===== config.mk =====
export PLATFORM = ihp-sg13g2
export DESIGN_NAME = srm_controller
export DESIGN_NICKNAME = d
export VERILOG_FILES = /design/src/rtl/srm_ctrl_pkg.sv /design/src/rtl/srm_instr_decoder.sv /design/src/rtl/srm_controller.sv
export SDC_FILE = /design/constraint.sdc
export NUM_CORES = 1
export LEC_CHECK = 0
export ABC_AREA = 1
export BUFFER_PORTS_ARGS = -buffer_cell sg13g2_buf_2
export CAP_MARGIN = 20
export CORE_MARGIN = 17
export CORE_UTILIZATION = 43
export CTS_BUF_LIST = sg13g2_buf_4 sg13g2_buf_8
export DETAILED_ROUTE_END_ITERATION = 10
export GPL_TIMING_DRIVEN = 0
export PLACE_DENSITY = 0.76
export RECOVER_POWER = 100
export SLEW_MARGIN = 40
export SYNTH_ARGS = -nofsm -noshare
export SYNTH_HDL_FRONTEND = slang
export SYNTH_SLANG_ARGS = --single-unit
export TNS_END_PERCENT = 1

===== constraint.sdc =====
create_clock -name clk -period 0.94 [get_ports clk]
set_clock_uncertainty 0.15 [all_clocks]
set_input_delay 0.188 -clock clk [delete_from_list [all_inputs] [get_ports clk]]
set_output_delay 0.188 -clock clk [all_outputs]
set_load 0.03 [all_outputs]

===== src/rtl/srm_ctrl_pkg.sv =====
// Shared types and encodings for the Simple RISC Machine controller.
// Optional retire counter is enabled with SRM_RETIRE_COUNT_EN.
package srm_ctrl_pkg;

  typedef enum logic [2:0] {
    S_WAIT,
    S_DECODE,
    S_GET_A,
    S_GET_B,
    S_ALU,
    S_WRITE_REG,
    S_WRITE_IMM
  } state_e;

  typedef enum logic [2:0] {
    CLS_ILLEGAL,
    CLS_MOV_IMM,
    CLS_MOV_REG,
    CLS_ADD,
    CLS_CMP,
    CLS_AND,
    CLS_MVN
  } cls_e;

  localparam logic [2:0] OPC_MOV    = 3'b110;
  localparam logic [2:0] OPC_ALU    = 3'b101;

  localparam logic [1:0] OP_MOV_IMM = 2'b10;
  localparam logic [1:0] OP_MOV_REG = 2'b00;
  localparam logic [1:0] OP_ADD     = 2'b00;
  localparam logic [1:0] OP_CMP     = 2'b01;
  localparam logic [1:0] OP_AND     = 2'b10;
  localparam logic [1:0] OP_MVN     = 2'b11;

  localparam logic [1:0] VSEL_C     = 2'b00;
  localparam logic [1:0] VSEL_PC    = 2'b01;
  localparam logic [1:0] VSEL_IMM   = 2'b10;
  localparam logic [1:0] VSEL_MDATA = 2'b11;

endpackage


===== src/rtl/srm_instr_decoder.sv =====
// Combinational instruction decoder: splits IR into fields, sign-extends
// the 8-bit immediate and classifies the encoding.
module srm_instr_decoder
  import srm_ctrl_pkg::*;
#(
  parameter int unsigned DATA_W = 16
) (
  input  logic [15:0]       ir_i,
  output logic [2:0]        rn_o,
  output logic [2:0]        rd_o,
  output logic [2:0]        rm_o,
  output logic [1:0]        sh_o,
  output logic [1:0]        op_o,
  output logic [DATA_W-1:0] sximm8_o,
  output cls_e              cls_o,
  output logic              legal_o
);

  logic [2:0] opc;

  assign opc      = ir_i[15:13];
  assign op_o     = ir_i[12:11];
  assign rn_o     = ir_i[10:8];
  assign rd_o     = ir_i[7:5];
  assign sh_o     = ir_i[4:3];
  assign rm_o     = ir_i[2:0];
  assign sximm8_o = {{(DATA_W-8){ir_i[7]}}, ir_i[7:0]};

  always_comb begin
    cls_o = CLS_ILLEGAL;
    case ({opc, op_o})
      {OPC_MOV, OP_MOV_IMM}: cls_o = CLS_MOV_IMM;
      {OPC_MOV, OP_MOV_REG}: cls_o = CLS_MOV_REG;
      {OPC_ALU, OP_ADD}:     cls_o = CLS_ADD;
      {OPC_ALU, OP_CMP}:     cls_o = CLS_CMP;
      {OPC_ALU, OP_AND}:     cls_o = CLS_AND;
      {OPC_ALU, OP_MVN}:     cls_o = CLS_MVN;
      default:               cls_o = CLS_ILLEGAL;
    endcase
  end

  assign legal_o = (cls_o != CLS_ILLEGAL);

endmodule


===== src/rtl/srm_controller.sv =====
// IR, decoder and multi-cycle control FSM driving the SRM datapath.
// Define SRM_RETIRE_COUNT_EN to add the `retired` instruction counter port.
module srm_controller
  import srm_ctrl_pkg::*;
#(
  parameter int unsigned DATA_W = 16
) (
  input  logic              clk,
  input  logic              reset_n,
  input  logic              s,
  input  logic              load,
  input  logic [15:0]       instr,
  output logic              w,
  output logic [2:0]        readnum,
  output logic [2:0]        writenum,
  output logic              write,
  output logic [1:0]        vsel,
  output logic              loada,
  output logic              loadb,
  output logic              loadc,
  output logic              loads,
  output logic              asel,
  output logic              bsel,
  output logic [1:0]        shift,
  output logic [1:0]        ALUop,
  output logic [DATA_W-1:0] sximm8,
  output logic              illegal
`ifdef SRM_RETIRE_COUNT_EN
  ,
  output logic [15:0]       retired
`endif
);

  state_e      state_q, state_d;
  logic [15:0] ir_q, ir_d;

  logic [2:0]  rn, rd, rm;
  logic [1:0]  sh, op;
  cls_e        cls;
  logic        legal;

  srm_instr_decoder #(
    .DATA_W (DATA_W)
  ) u_dec (
    .ir_i     (ir_q),
    .rn_o     (rn),
    .rd_o     (rd),
    .rm_o     (rm),
    .sh_o     (sh),
    .op_o     (op),
    .sximm8_o (sximm8),
    .cls_o    (cls),
    .legal_o  (legal)
  );

  assign shift = sh;
  // MOV Rd,Rm runs through the adder with A forced to zero.
  assign ALUop = (cls == CLS_MOV_REG) ? OP_ADD : op;

  always_ff @(posedge clk or negedge reset_n) begin
    if (!reset_n) begin
      state_q <= S_WAIT;
      ir_q    <= '0;
    end else begin
      state_q <= state_d;
      ir_q    <= ir_d;
    end
  end

  always_comb begin
    state_d  = state_q;
    ir_d     = ir_q;
    w        = 1'b0;
    readnum  = '0;
    writenum = '0;
    write    = 1'b0;
    vsel     = VSEL_C;
    loada    = 1'b0;
    loadb    = 1'b0;
    loadc    = 1'b0;
    loads    = 1'b0;
    asel     = 1'b0;
    bsel     = 1'b0;
    illegal  = 1'b0;

    case (state_q)
      S_WAIT: begin
        w = 1'b1;
        if (load) ir_d = instr;
        if (s) state_d = S_DECODE;
      end
      S_DECODE: begin
        if (!legal) begin
          illegal = 1'b1;
          state_d = S_WAIT;
        end else begin
          case (cls)
            CLS_MOV_IMM:                 state_d = S_WRITE_IMM;
            CLS_MOV_REG, CLS_MVN:        state_d = S_GET_B;
            default:                     state_d = S_GET_A;
          endcase
        end
      end
      S_GET_A: begin
        readnum = rn;
        loada   = 1'b1;
        state_d = S_GET_B;
      end
      S_GET_B: begin
        readnum = rm;
        loadb   = 1'b1;
        state_d = S_ALU;
      end
      S_ALU: begin
        asel = (cls == CLS_MOV_REG) || (cls == CLS_MVN);
        if (cls == CLS_CMP) begin
          loads   = 1'b1;
          state_d = S_WAIT;
        end else begin
          loadc   = 1'b1;
          state_d = S_WRITE_REG;
        end
      end
      S_WRITE_REG: begin
        writenum = rd;
        vsel     = VSEL_C;
        write    = 1'b1;
        state_d  = S_WAIT;
      end
      S_WRITE_IMM: begin
        writenum = rn;
        vsel     = VSEL_IMM;
        write    = 1'b1;
        state_d  = S_WAIT;
      end
      default: state_d = S_WAIT;
    endcase
  end

`ifdef SRM_RETIRE_COUNT_EN
  logic [15:0] retired_q, retired_d;
  logic        retire;

  // Each of these states is always followed by WAIT, so this marks entry to WAIT.
  assign retire = (state_q == S_WRITE_REG) || (state_q == S_WRITE_IMM) ||
                  ((state_q == S_ALU) && (cls == CLS_CMP));

  always_comb begin
    retired_d = retired_q;
    if (retire) retired_d = retired_q + 16'd1;
  end

  always_ff @(posedge clk or negedge reset_n) begin
    if (!reset_n) retired_q <= '0;
    else          retired_q <= retired_d;
  end

  assign retired = retired_q;
`endif

endmodule


==> results of run 1 <==
[power groups by stage]
stage	logic, µW	registers [µW]	clock network [µW]
2_1_floorplan	1450	1810	0
3_3_place_gp	2040	1840	0
3_5_place_dp	2150	1840	0
4_1_cts	2580	1870	380
5_1_grt	3300	1940	422
6_report	3100	1910	387
[worst max-delay path: stages (launching register included)]
cell	delay [ns]
dfrbpq_2	0.20
inv_4	0.03
nor3_2	0.13
buf_1	0.12
nor2_2	0.06
inv_2	0.04
nand2_2	0.06
nor2_2	0.08
buf_8	0.10
[what timing repair did]
action,4_1_cts,5_1_grt
setup endpoints to repair,40,51
pin swaps,6,8
hold buffers,0,0
cloned,0,0
setup buffers,17,7
resized for setup,43,39
[cells in the final DEF (no fill, tap or decap), drive strengths merged]
cell type and n:
nor2 15, o21ai 8, nor2b 3, dfrbpq 19, and2 2, tielo 2, a21oi 7, nand3 2
nor3 7, buf 111, inv 14, nand2b 2, nand2 13, mux2 10
[per-layer routing]
layer	share of wire [%]	global-route usage, %
Metal2	57	20.6
Metal3	37	9.77
Metal4	5.7	0
Metal5	0	0
[final timing paths]
| kind | startpoint | endpoint | slack, ns |
|---|---|---|---|
| max | ir_q[14]$_DFFE_PN0P_ | asel | -0.40 |
| min | instr[14] | ir_q[14]$_DFFE_PN0P_ | 0.02 |
| max reg2reg | state_q[1]$_DFFE_PN0P_ | state_q[2]$_DFFE_PN0P_ | -0.30 |
| min reg2reg | ir_q[3]$_DFFE_PN0P_ | ir_q[3]$_DFFE_PN0P_ | 0.18 |
| max in group asynchronous | reset_n | ir_q[10]$_DFFE_PN0P_ | 0.06 |
| min in group asynchronous | reset_n | state_q[0]$_DFFE_PN0P_ | 0.18 |
[per-stage QoR]
| stage | cell area (µm²) | hold slack [ns] | setup TNS (ns) | setup WS (ns) | utilization (%) |
|---|---|---|---|---|---|
| after floorplan | 1910 | 0.135 | -3.88 | -0.232 | - |
| after CTS | 2850 | 0.0231 | -6.45 | -0.332 | 72.2 |
| after detailed placement | 2440 | 0.160 | -6.37 | -0.297 | 61.8 |
| after global routing | 3100 | 0.0297 | -9.47 | -0.451 | 78.4 |
| after global placement | 2400 | 0.152 | -2.81 | -0.189 | 60.7 |
| final | 3100 | 0.0248 | -6.92 | -0.401 | 78.4 |
[cell type report]
| class | instances | area (µm²) | share of cell area [%] |
|---|---|---|---|
| buffer | 24 | 210 | 6.80 |
| tie | 2 | 14.5 | 0.469 |
| clock inverter | 1 | 5.44 | 0.176 |
| timing repair buffer | 82 | 998 | 32.2 |
| inverter | 13 | 99.8 | 3.22 |
| multi-input combinational | 69 | 746 | 24.1 |
| clock buffer | 5 | 72.6 | 2.34 |
| sequential | 19 | 951 | 30.7 |
[registers in the layout, indices dropped and copies added (netlist names)]
| register | count |
|---|---|
| ir_q | 16 |
| state_q | 3 |
[kinds of logic (layout without fill, tap and decap cells)]
kind of cell	count (synthesis)	in the layout
compound gates	15	15
buf+inv	37	125
flops	19	19
mux	10	10
other cells	1	2
simple gates	44	44
==> summary.txt, run 1 <==
Hold path
  • Hold Path Class: in -> reg
  • Hold depth: 3

Worst setup path
  • Worst setup SP type: flip-flop
  • WP data arrival: 1.00 ns
  • Critical path required time: ~0.6 ns
  • Critical path type: reg -> out
  • FF-to-FF path depth: 10
  • Critical Path End Type: primary output
  • Crit-path max FO: 3

Timing
  • Max-fanout violation count: 0
  • Final worst setup slack: -0.401 ns
  • Worst relative slew slack: between 90% and 100%
  • RSZ-0062 raised after global routing: yes
  • Crit path time final: about 1.3 ns
  • Slew Limit Fails: 0
  • Final setup fails: 39
  • Hold Fails Final Rpt: 0
  • Fmax: 746 MHz
  • Period Utilization, post-route: 143%
  • Worst slew pin tran: roughly 0.25 ns

Drt
  • Routed WL: 5.67 mm
  • Metal3 routed WL: 2.11 mm
  • Detail Route Metal4 WL: roughly 330 µm
  • # DRC: 0
  • Antenna-violating nets left: 0
  • Metal2 wire length: 3.23 mm
  • Drt first pass iters: 4
  • Via count: between 1000 and 1500
  • Avg WL per Cell: 26.4 µm
  • Starting DRT DRC Count: 99
  • Drt via density: 5.40

Die
  • Die area: around 0.010 mm²
  • Core area: approximately 0.0039 mm²
  • Die height: approximately 100 µm
  • # rows: 16
  • Die width: around 100 µm
  • Tapcells: 0
  • Starting density of the core: between 40% and 50%
  • # IOs: 57

Global routing
  • Global route total overflow: 0
  • Pin count of the biggest net entering global routing: 9
  • First-pass GRT wire length: 7.60 mm
  • Antenna violations before repair: 0
  • Vias in the first global route: approximately 1100
  • Total track usage: under 10%

Pwr
  • Sw power: between 1500 and 2000 µW
  • Pwr dens: ~1700 mW/mm²
  • Comb pwr share: a little under three fifths
  • Worst vdd ir: 11.9 mV
  • LEAKAGE: around 0.086 µW
  • Clock share of power: 7.2%
  • Switching Fraction: 36.6%
  • PnR Total Power: approximately 5400 µW
  • Seq pwr share: 35.4%
  • Internal power: 3420 µW

Final layout
  • Non-Filler Instances: roughly 220
  • Layout area overhead: 65.6%
  • Share of layout cells above drive strength 1: 51.6%
  • Antenna cells: 0
  • Final-stage net count: between 200 and 250
  • # fillers: between 150 and 200

Synth
  • Avg Inst Size Synth: roughly 15 µm²
  • Post-synthesis compound-gate area fraction: a little over 7%
  • Share of the synthesized area in the top cell type: 49.8%
  • Count leader, synth: buf_1
  • Mapped Cells: about 130
  • Count of cell types in the netlist: 19
  • Largest family of logic cells by synthesized area: simple AND/OR/NAND/NOR gates
  • Seq/Total Area, Yosys: between 40% and 50%
  • Post-synthesis xor/xnor area fraction: 0%
  • Mapped Area: 0.00187 mm²
  • Simple-gate share of the synthesized area: 19.2%
  • Post-synth top area cell: dfrbpq_1
  • Largest cells by area after synthesis: dfrbpq_1 50%, mux2_1 9.7%, buf_1 8.5%
  • #FFs+latches synth: 19
  • Synth top cells by count: 22 x buf_1, 19 x dfrbpq_1, 13 x nor2_1, 12 x inv_1, 12 x nand2_1
  • Leading register cell type out of synthesis: dfrbpq_1
  • Multiplexer area fraction after synthesis: 9.70%
  • Synth warn: 1

Run status
  • Status: finished with violations
  • Failing checks: negative setup slack

Clock tree
  • H-Tree Level Count: 2
  • CTS max path bufs: 2
  • Worst-path clk slew: 0.04 ns
  • CTS root buffer: buf_4
  • CTS buffer count: 5
  • Clk Latency, worst-skew pair: around 0.19 ns
  • Clock tree from TritonCTS: done
  • CTS Sinks: 19

Placement
  • Placed cells: 187
  • Gpl congestion: between 0.4 and 0.5
  • Dpl hpwl: ~3.6 mm
  • Number of I/O port buffers: between 50 and 60

Job
  • Max-cap violations: 0
Power figures use the tool's default switching activity.
==> run 2, diff against run 1 <==
--- a/config.mk
+++ b/config.mk
@@ -5,11 +5,11 @@
 export SDC_FILE = /design/constraint.sdc
 export NUM_CORES = 1
 export LEC_CHECK = 0
-export ABC_AREA = 1
+export ABC_AREA = 0
 export BUFFER_PORTS_ARGS = -buffer_cell sg13g2_buf_2
 export CAP_MARGIN = 20
 export CORE_MARGIN = 17
-export CORE_UTILIZATION = 43
+export CORE_UTILIZATION = 44
 export CTS_BUF_LIST = sg13g2_buf_4 sg13g2_buf_8
 export DETAILED_ROUTE_END_ITERATION = 10
 export GPL_TIMING_DRIVEN = 0
==> summary.txt, run 2 <==
Pwr
  • Pwr dens: 1620 mW/mm² (was 1740 mW/mm²)
  • Worst vdd ir: 11.1 mV (was 11.9 mV)
  • LEAKAGE: 0.103 µW (was 0.0856 µW)

Synth
  • Synth top cells by count: 23 x buf_1, 19 x dfrbpq_1, 14 x mux2_1, 8 x nor2b_1 (was 22 x buf_1, 19 x dfrbpq_1, 13 x nor2_1, 12 x inv_1, 12 x nand2_1)
  • Avg Inst Size Synth: 16.8 µm² (was 14.8 µm²)
  • Largest cells by area after synthesis: dfrbpq_1 47%, mux2_1 13%, buf_1 8.5% (was dfrbpq_1 50%, mux2_1 9.7%, buf_1 8.5%)
  • Mapped Area: 0.00197 mm² (was 0.00187 mm²)
  • Count leader, synth: buf_1 (unchanged)
  • Count of cell types in the netlist: 22 (was 19)
  • Seq/Total Area, Yosys: 47.3% (was 49.8%)
  • Mapped Cells: 117 (was 126)
  • Synth warn: 1 (unchanged)
  • Leading register cell type out of synthesis: dfrbpq_1 (unchanged)
  • #FFs+latches synth: 19 (unchanged)
  • Share of the synthesized area in the top cell type: 47.3% (was 49.8%)
  • Post-synth top area cell: dfrbpq_1 (unchanged)

Final layout
  • Most frequent cells in the layout: 44 x buf_1, 41 x buf_2, 20 x buf_8 (was 45 x buf_2, 36 x buf_1, 16 x buf_8)
  • Share of layout cells above drive strength 1: 51.4% (was 51.6%)
  • Layout area overhead: 61.8% (was 65.6%)
  • Final-stage net count: 233 (was 236)
  • Multi-input logic area: 807 µm² (was 746 µm²)
  • Post-Layout Inst Area: 0.00319 mm² (was 0.00310 mm²)
  • # fillers: 168 (was 162)
  • Largest regs: ir_q (16), state_q (3) (unchanged)
  • Commonest non-fill, non-tap cell in the layout: buf_1 (was buf_2)
  • Largest reg by FF count: ir_q (unchanged)
  • Antenna cells: 0 (unchanged)
  • Non-Filler Instances: 212 (was 215)
  • Max reg flops: 16 (unchanged)
  • Reg area: 953 µm² (was 951 µm²)

Global routing
  • Global route total overflow: 0 (unchanged)
  • Pin count of the biggest net entering global routing: 9 (unchanged)
  • Antenna violations before repair: 0 (unchanged)
  • Total track usage: 7.31% (was 7.25%)
  • First-pass GRT wire length: 8.02 mm (was 7.60 mm)
  • Vias in the first global route: 1123 (was 1092)

Drt
  • Antenna-violating nets left: 0 (unchanged)
  • # DRC: 0 (unchanged)
  • Via count: 1160 (was 1161)
  • Avg WL per Cell: 27.5 µm (was 26.4 µm)
  • Starting DRT DRC Count: 112 (was 99)
  • Drt via density: 5.47 (was 5.40)
  • Routed WL: 5.84 mm (was 5.67 mm)
  • Drt first pass iters: 4 (unchanged)

Clock tree
  • CTS root buffer: buf_4 (unchanged)
  • CTS max path bufs: 2 (unchanged)
  • Worst-path clk slew: 0.04 ns (about the same)
  • CTS buffer count: 5 (unchanged)
  • CTS Hold Buffers Added: 0 (unchanged)
  • Clock tree from TritonCTS: done (unchanged)
  • CTS Sinks: 19 (unchanged)
  • Clk Latency, worst-skew pair: 0.19 ns (about the same)
  • H-Tree Level Count: 2 (unchanged)

Timing
  • Crit path time final: 1.35 ns (was 1.34 ns)
  • Worst relative slew slack: 90.6% (was 90.2%)
  • Final setup fails: 43 (was 39)
  • Hold Fails Final Rpt: 0 (unchanged)
  • Period Utilization, post-route: 144% (was 143%)
  • Final worst setup slack: -0.410 ns (was -0.401 ns)
  • Fmax: 740 MHz (was 746 MHz)
  • Slew Limit Fails: 0 (unchanged)
  • Worst slew pin tran: 0.235 ns (was 0.246 ns)
  • Max-fanout violation count: 0 (unchanged)
  • RSZ-0062 raised after global routing: yes (unchanged)

Worst setup path
  • WP data arrival: 1.27 ns (was 1.00 ns)
  • Critical Path End Type: flip-flop (was primary output)
  • Critical path required time: 0.86 ns (was 0.60 ns)
  • Critical path type: reg -> reg (was reg -> out)
  • Worst setup SP type: flip-flop (unchanged)
  • Crit-path max FO: 4 (was 3)

Placement
  • Dpl hpwl: 3.74 mm (was 3.65 mm)
  • Placed cells: 181 (was 187)
  • Dpl ws: -0.399 ns (was -0.297 ns)
  • Number of I/O port buffers: 54 (unchanged)
  • Gpl congestion: 0.585 (was 0.484)
  • Placed cell area: 0.00253 mm² (was 0.00244 mm²)

Die
  • Die height: 101 µm (was 100 µm)
  • Tapcells: 0 (unchanged)
  • Core area: 0.00426 mm² (was 0.00395 mm²)
  • # IOs: 57 (unchanged)
  • Die area: 0.0102 mm² (was 0.00999 mm²)
  • Die width: 101 µm (was 100 µm)
  • Starting density of the core: 46.2% (was 47.4%)
  • # rows: 17 (was 16)

Run status
  • Status: finished with violations (unchanged)
  • Failing checks: negative setup slack (unchanged)

Job
  • Max-cap violations: 0 (unchanged)

Hold path
  • Hold Path Class: in -> reg (unchanged)
==> run 2: cell types whose count changed in the layout (fill, tap and decap cells not counted), sizes merged, moves of 3 or more <==
cell,change
buf,+8
nor3,-5
nand2b,+5
nor2,-8
nor2b,+5
inv,-7
a22oi,+4
mux2,+6
nand2,-7
o21ai,-3
a21oi,-3
==> run 2: layer usage <==
layer	routed length, µm	global-route usage [%]	up-vias
Metal1	-	-	570
Metal5	0	0	-
Metal2	3330	20.7	520
Metal4	444	0.238	0
Metal3	2060	9.86	70
==> run 2: logic make-up (layout without fill, tap and decap cells) <==
| family | after synthesis | in the layout | synth area share (%) |
|---|---|---|---|
| other | 1 | 2 | 0.369 |
| multiplexers | 16 | 16 | 14.9 |
| flip-flops | 19 | 19 | 47.3 |
| AO/OA/AOI/OAI | 13 | 13 | 6.35 |
| AND/OR/NAND/NOR | 36 | 36 | 16.2 |
| buffers and inverters | 32 | 126 | 14.8 |
==> run 2: critical path, cell delays in order (launching register included) <==
cell and delay, ns:
dfrbpq_2 0.21, nor2b_2 0.14, nand4_1 0.17, buf_1 0.12, nand2b_2 0.05, buf_1 0.07
buf_1 0.07, buf_1 0.06, buf_1 0.06, buf_2 0.07, nand3_1 0.07
==> run 2: per-stage QoR <==
stage | power, µW | utilization (%) | hold WS [ns] | TNS (ns)
after floorplan | 3190 | - | 0.135 | -5.13
after global placement | 3760 | 57.9 | 0.168 | -4.62
after detailed placement | 3870 | 59.5 | 0.167 | -8.85
after CTS | 4590 | 67.5 | 0.0351 | -8.62
after global routing | 5430 | 74.9 | 0.0249 | -10.28
final | 5170 | 74.9 | 0.0396 | -7.87
==> run 2: path summary, 6_finish.rpt <==
path	from	end	slack, ns	cells after the start
setup / recovery	ir_q[13]$_DFFE_PN0P_	state_q[0]$_DFFE_PN0P_	-0.41	10
min in group asynchronous	reset_n	state_q[2]$_DFFE_PN0P_	0.18	2
max in group asynchronous	reset_n	ir_q[6]$_DFFE_PN0P_	0.16	3
setup reg to reg	ir_q[13]$_DFFE_PN0P_	state_q[0]$_DFFE_PN0P_	-0.41	10
hold / removal	instr[15]	ir_q[15]$_DFFE_PN0P_	0.04	2
hold reg to reg	ir_q[3]$_DFFE_PN0P_	ir_q[3]$_DFFE_PN0P_	0.18	1
==> run 2: power by group <==
group | switching [µW] | internal, µW
combinational | 1350 | 1560
sequential | 217 | 1660
clock | 186 | 199
total | 1760 | 3410
==> run 2: what timing repair did <==
action                                  4_1_cts  5_1_grt
pin swaps                                    10        9
gates resized for setup                      38       56
endpoints found under the setup margin       45       53
setup buffers                                21        6
==> run 2: cell type report <==
cell class              count  share of cell area [%]
clock buffers               5                    2.28
plain buffers              24                    6.78
flip-flops and latches     19                    29.9
tie cells                   2                   0.456
multi-input cells          65                    25.3
clock inverters             1                   0.171
inverters                   6                    1.25
repair buffers             90                    33.8
==> run 3, diff against run 2 <==
--- a/config.mk
+++ b/config.mk
@@ -13,7 +13,8 @@
 export CTS_BUF_LIST = sg13g2_buf_4 sg13g2_buf_8
 export DETAILED_ROUTE_END_ITERATION = 10
 export GPL_TIMING_DRIVEN = 0
-export PLACE_DENSITY = 0.76
+export MAX_ROUTING_LAYER = Metal4
+export PLACE_DENSITY_LB_ADDON = 0.3
 export RECOVER_POWER = 100
 export SLEW_MARGIN = 40
 export SYNTH_ARGS = -nofsm -noshare
==> summary.txt, run 3 (same netlist as run 2, synthesis figures left out) <==
Timing
  • Worst slew pin tran: 0.228 ns (was 0.235 ns)
  • Worst hold slack: 0.0434 ns (was 0.0396 ns)
  • Fmax: 778 MHz (was 740 MHz)
  • Slew Limit Fails: 0 (unchanged)
  • Final worst setup slack: -0.345 ns (was -0.410 ns)
  • RSZ-0062 raised after global routing: yes (unchanged)
  • Setup_tns: -8.43 ns (was -7.87 ns)
  • Hold Fails Final Rpt: 0 (unchanged)
  • Period Utilization, post-route: 137% (was 144%)
  • Worst relative slew slack: 90.9% (was 90.6%)
  • Max-fanout violation count: 0 (unchanged)
  • Final setup fails: 43 (unchanged)
  • Crit path time final: 1.29 ns (was 1.35 ns)

Worst setup path
  • Max incr delay on CP: 0.20 ns (was 0.21 ns)
  • CP cell instances: buf_8 -> buf_16 -> nor2_1 -> nand2_1 -> inv_1 -> buf_4 (was nor2b_2 -> nand4_1 -> buf_1 -> nand2b_2 -> buf_1 -> buf_1 -> buf_1 -> buf_1 -> buf_2 -> nand3_1)
  • Buf+Inv Stages, Crit Path: 4 (was 6)
  • Critical path type: reg -> out (was reg -> reg)
  • Crit-path leading delay family: buffers and inverters (unchanged)
  • Worst path slowest cell: dfrbpq_2 (unchanged)
  • Critical Path End Type: primary output (was flip-flop)
  • Critical path required time: 0.60 ns (was 0.86 ns)
  • Crit-path max FO: 7 (was 4)
  • WP data arrival: 0.95 ns (was 1.27 ns)
  • Worst setup SP type: flip-flop (unchanged)

Run status
  • Status: finished with violations (unchanged)
  • Failing checks: negative setup slack (unchanged)

Die
  • Starting density of the core: 46.2% (unchanged)
  • Core area: 0.00426 mm² (unchanged)
  • Die height: 101 µm (unchanged)
  • # rows: 17 (unchanged)
  • Die area: 0.0102 mm² (unchanged)
  • Tapcells: 0 (unchanged)
  • # IOs: 57 (unchanged)
  • Die width: 101 µm (unchanged)

Placement
  • Gpl congestion: 0.709 (was 0.585)
  • Dpl hpwl: 3.53 mm (was 3.74 mm)
  • Number of I/O port buffers: 54 (unchanged)
  • Placed cells: 181 (unchanged)

Clock tree
  • CTS buffer count: 5 (unchanged)
  • Worst-path clk slew: 0.04 ns (about the same)
  • CTS root buffer: buf_4 (unchanged)
  • Clk Latency, worst-skew pair: 0.19 ns (about the same)
  • H-Tree Level Count: 2 (unchanged)
  • CTS max path bufs: 2 (unchanged)
  • Clock tree from TritonCTS: done (unchanged)
  • CTS Sinks: 19 (unchanged)

Final layout
  • Commonest non-fill, non-tap cell in the layout: buf_2 (was buf_1)
  • Largest reg by FF count: ir_q (unchanged)
  • Share of layout cells above drive strength 1: 52.7% (was 51.4%)
  • Final-stage net count: 228 (was 233)
  • Most frequent cells in the layout: 41 x buf_2, 32 x buf_1, 22 x buf_8 (was 44 x buf_1, 41 x buf_2, 20 x buf_8)
  • Antenna cells: 0 (unchanged)
  • Non-Filler Instances: 207 (was 212)
  • Largest regs: ir_q (16), state_q (3) (unchanged)
  • Max reg flops: 16 (unchanged)
  • Layout area overhead: 70.1% (was 61.8%)

Global routing
  • First-pass GRT wire length: 7.50 mm (was 8.02 mm)
  • Pin count of the biggest net entering global routing: 9 (unchanged)
  • Global route total overflow: 0 (unchanged)
  • Total track usage: 9.72% (was 7.31%)
  • Vias in the first global route: 1060 (was 1123)
  • Antenna violations before repair: 0 (unchanged)

Pwr
  • Worst vdd ir: 8.44 mV (was 11.1 mV)
  • Pwr dens: 1680 mW/mm² (was 1620 mW/mm²)
  • LEAKAGE: 0.0997 µW (was 0.103 µW)

Drt
  • # DRC: 0 (unchanged)
  • Avg WL per Cell: 27.1 µm (was 27.5 µm)
  • Drt via density: 5.34 (was 5.47)
  • Drt first pass iters: 4 (unchanged)
  • Starting DRT DRC Count: 80 (was 112)
  • Routed WL: 5.60 mm (was 5.84 mm)
  • Antenna-violating nets left: 0 (unchanged)
  • Via count: 1106 (was 1160)

Job
  • Max-cap violations: 0 (unchanged)

Hold path
  • Hold Path Class: in -> reg (unchanged)
## run 3: layout make-up
cell class	count	area, µm²
Sequential cell	19	949
Inverter	6	47.2
Timing Repair Buffer	85	1180
Tie cell	2	14.5
Fill cell	162	907
Buffer	24	298
Clock buffer	5	72.6
Clock inverter	1	5.44
Multi-Input combinational cell	65	780
## run 3: final timing paths
| kind | slack, ns | cells after the start | to | start |
|---|---|---|---|---|
| min in group asynchronous | 0.17 | 2 | ir_q[2]$_DFFE_PN0P_ | reset_n |
| worst max-delay path | -0.35 | 6 | loada | state_q[0]$_DFFE_PN0P_ |
| worst max register to register | -0.30 | 11 | state_q[0]$_DFFE_PN0P_ | state_q[0]$_DFFE_PN0P_ |
| max in group asynchronous | 0.17 | 3 | ir_q[3]$_DFFE_PN0P_ | reset_n |
| worst min register to register | 0.18 | 1 | ir_q[5]$_DFFE_PN0P_ | ir_q[5]$_DFFE_PN0P_ |
| worst min-delay path | 0.04 | 2 | ir_q[15]$_DFFE_PN0P_ | instr[15] |
## run 3: timing repair
item | 4_1_cts | 5_1_grt
hold buffers | 0 | 0
cloned | 0 | 0
pin swaps | 12 | 9
gates resized for setup | 78 | 29
setup endpoints to repair | 45 | 51
hold endpoints to repair | 0 | 0
setup buffers | 17 | 5
## run 3: power by group
| group | internal [µW] | switching, µW | total (µW) |
|---|---|---|---|
| combinational | 1980 | 1410 | 3390 |
| clock | 198 | 182 | 380 |
| sequential | 1650 | 206 | 1850 |
| total | 3830 | 1800 | 5620 |
## run 3: layer usage
| layer | global-route usage, % | wire (µm) |
|---|---|---|
| Metal2 | 19.8 | 3360 |
| Metal3 | 9.27 | 2000 |
| Metal4 | 0.238 | 250 |
| Metal5 | - | 0 |
## run 3: through the flow
step,cell area [µm²],util (%),total power [µW],setup WS (ns)
floorplan,1980,-,3190,-0.269
global placement,2470,57.9,3750,-0.300
detailed placement,2530,59.5,3840,-0.391
CTS,3090,72.6,5020,-0.293
global route,3350,78.7,5860,-0.430
finish,3350,78.7,5620,-0.345
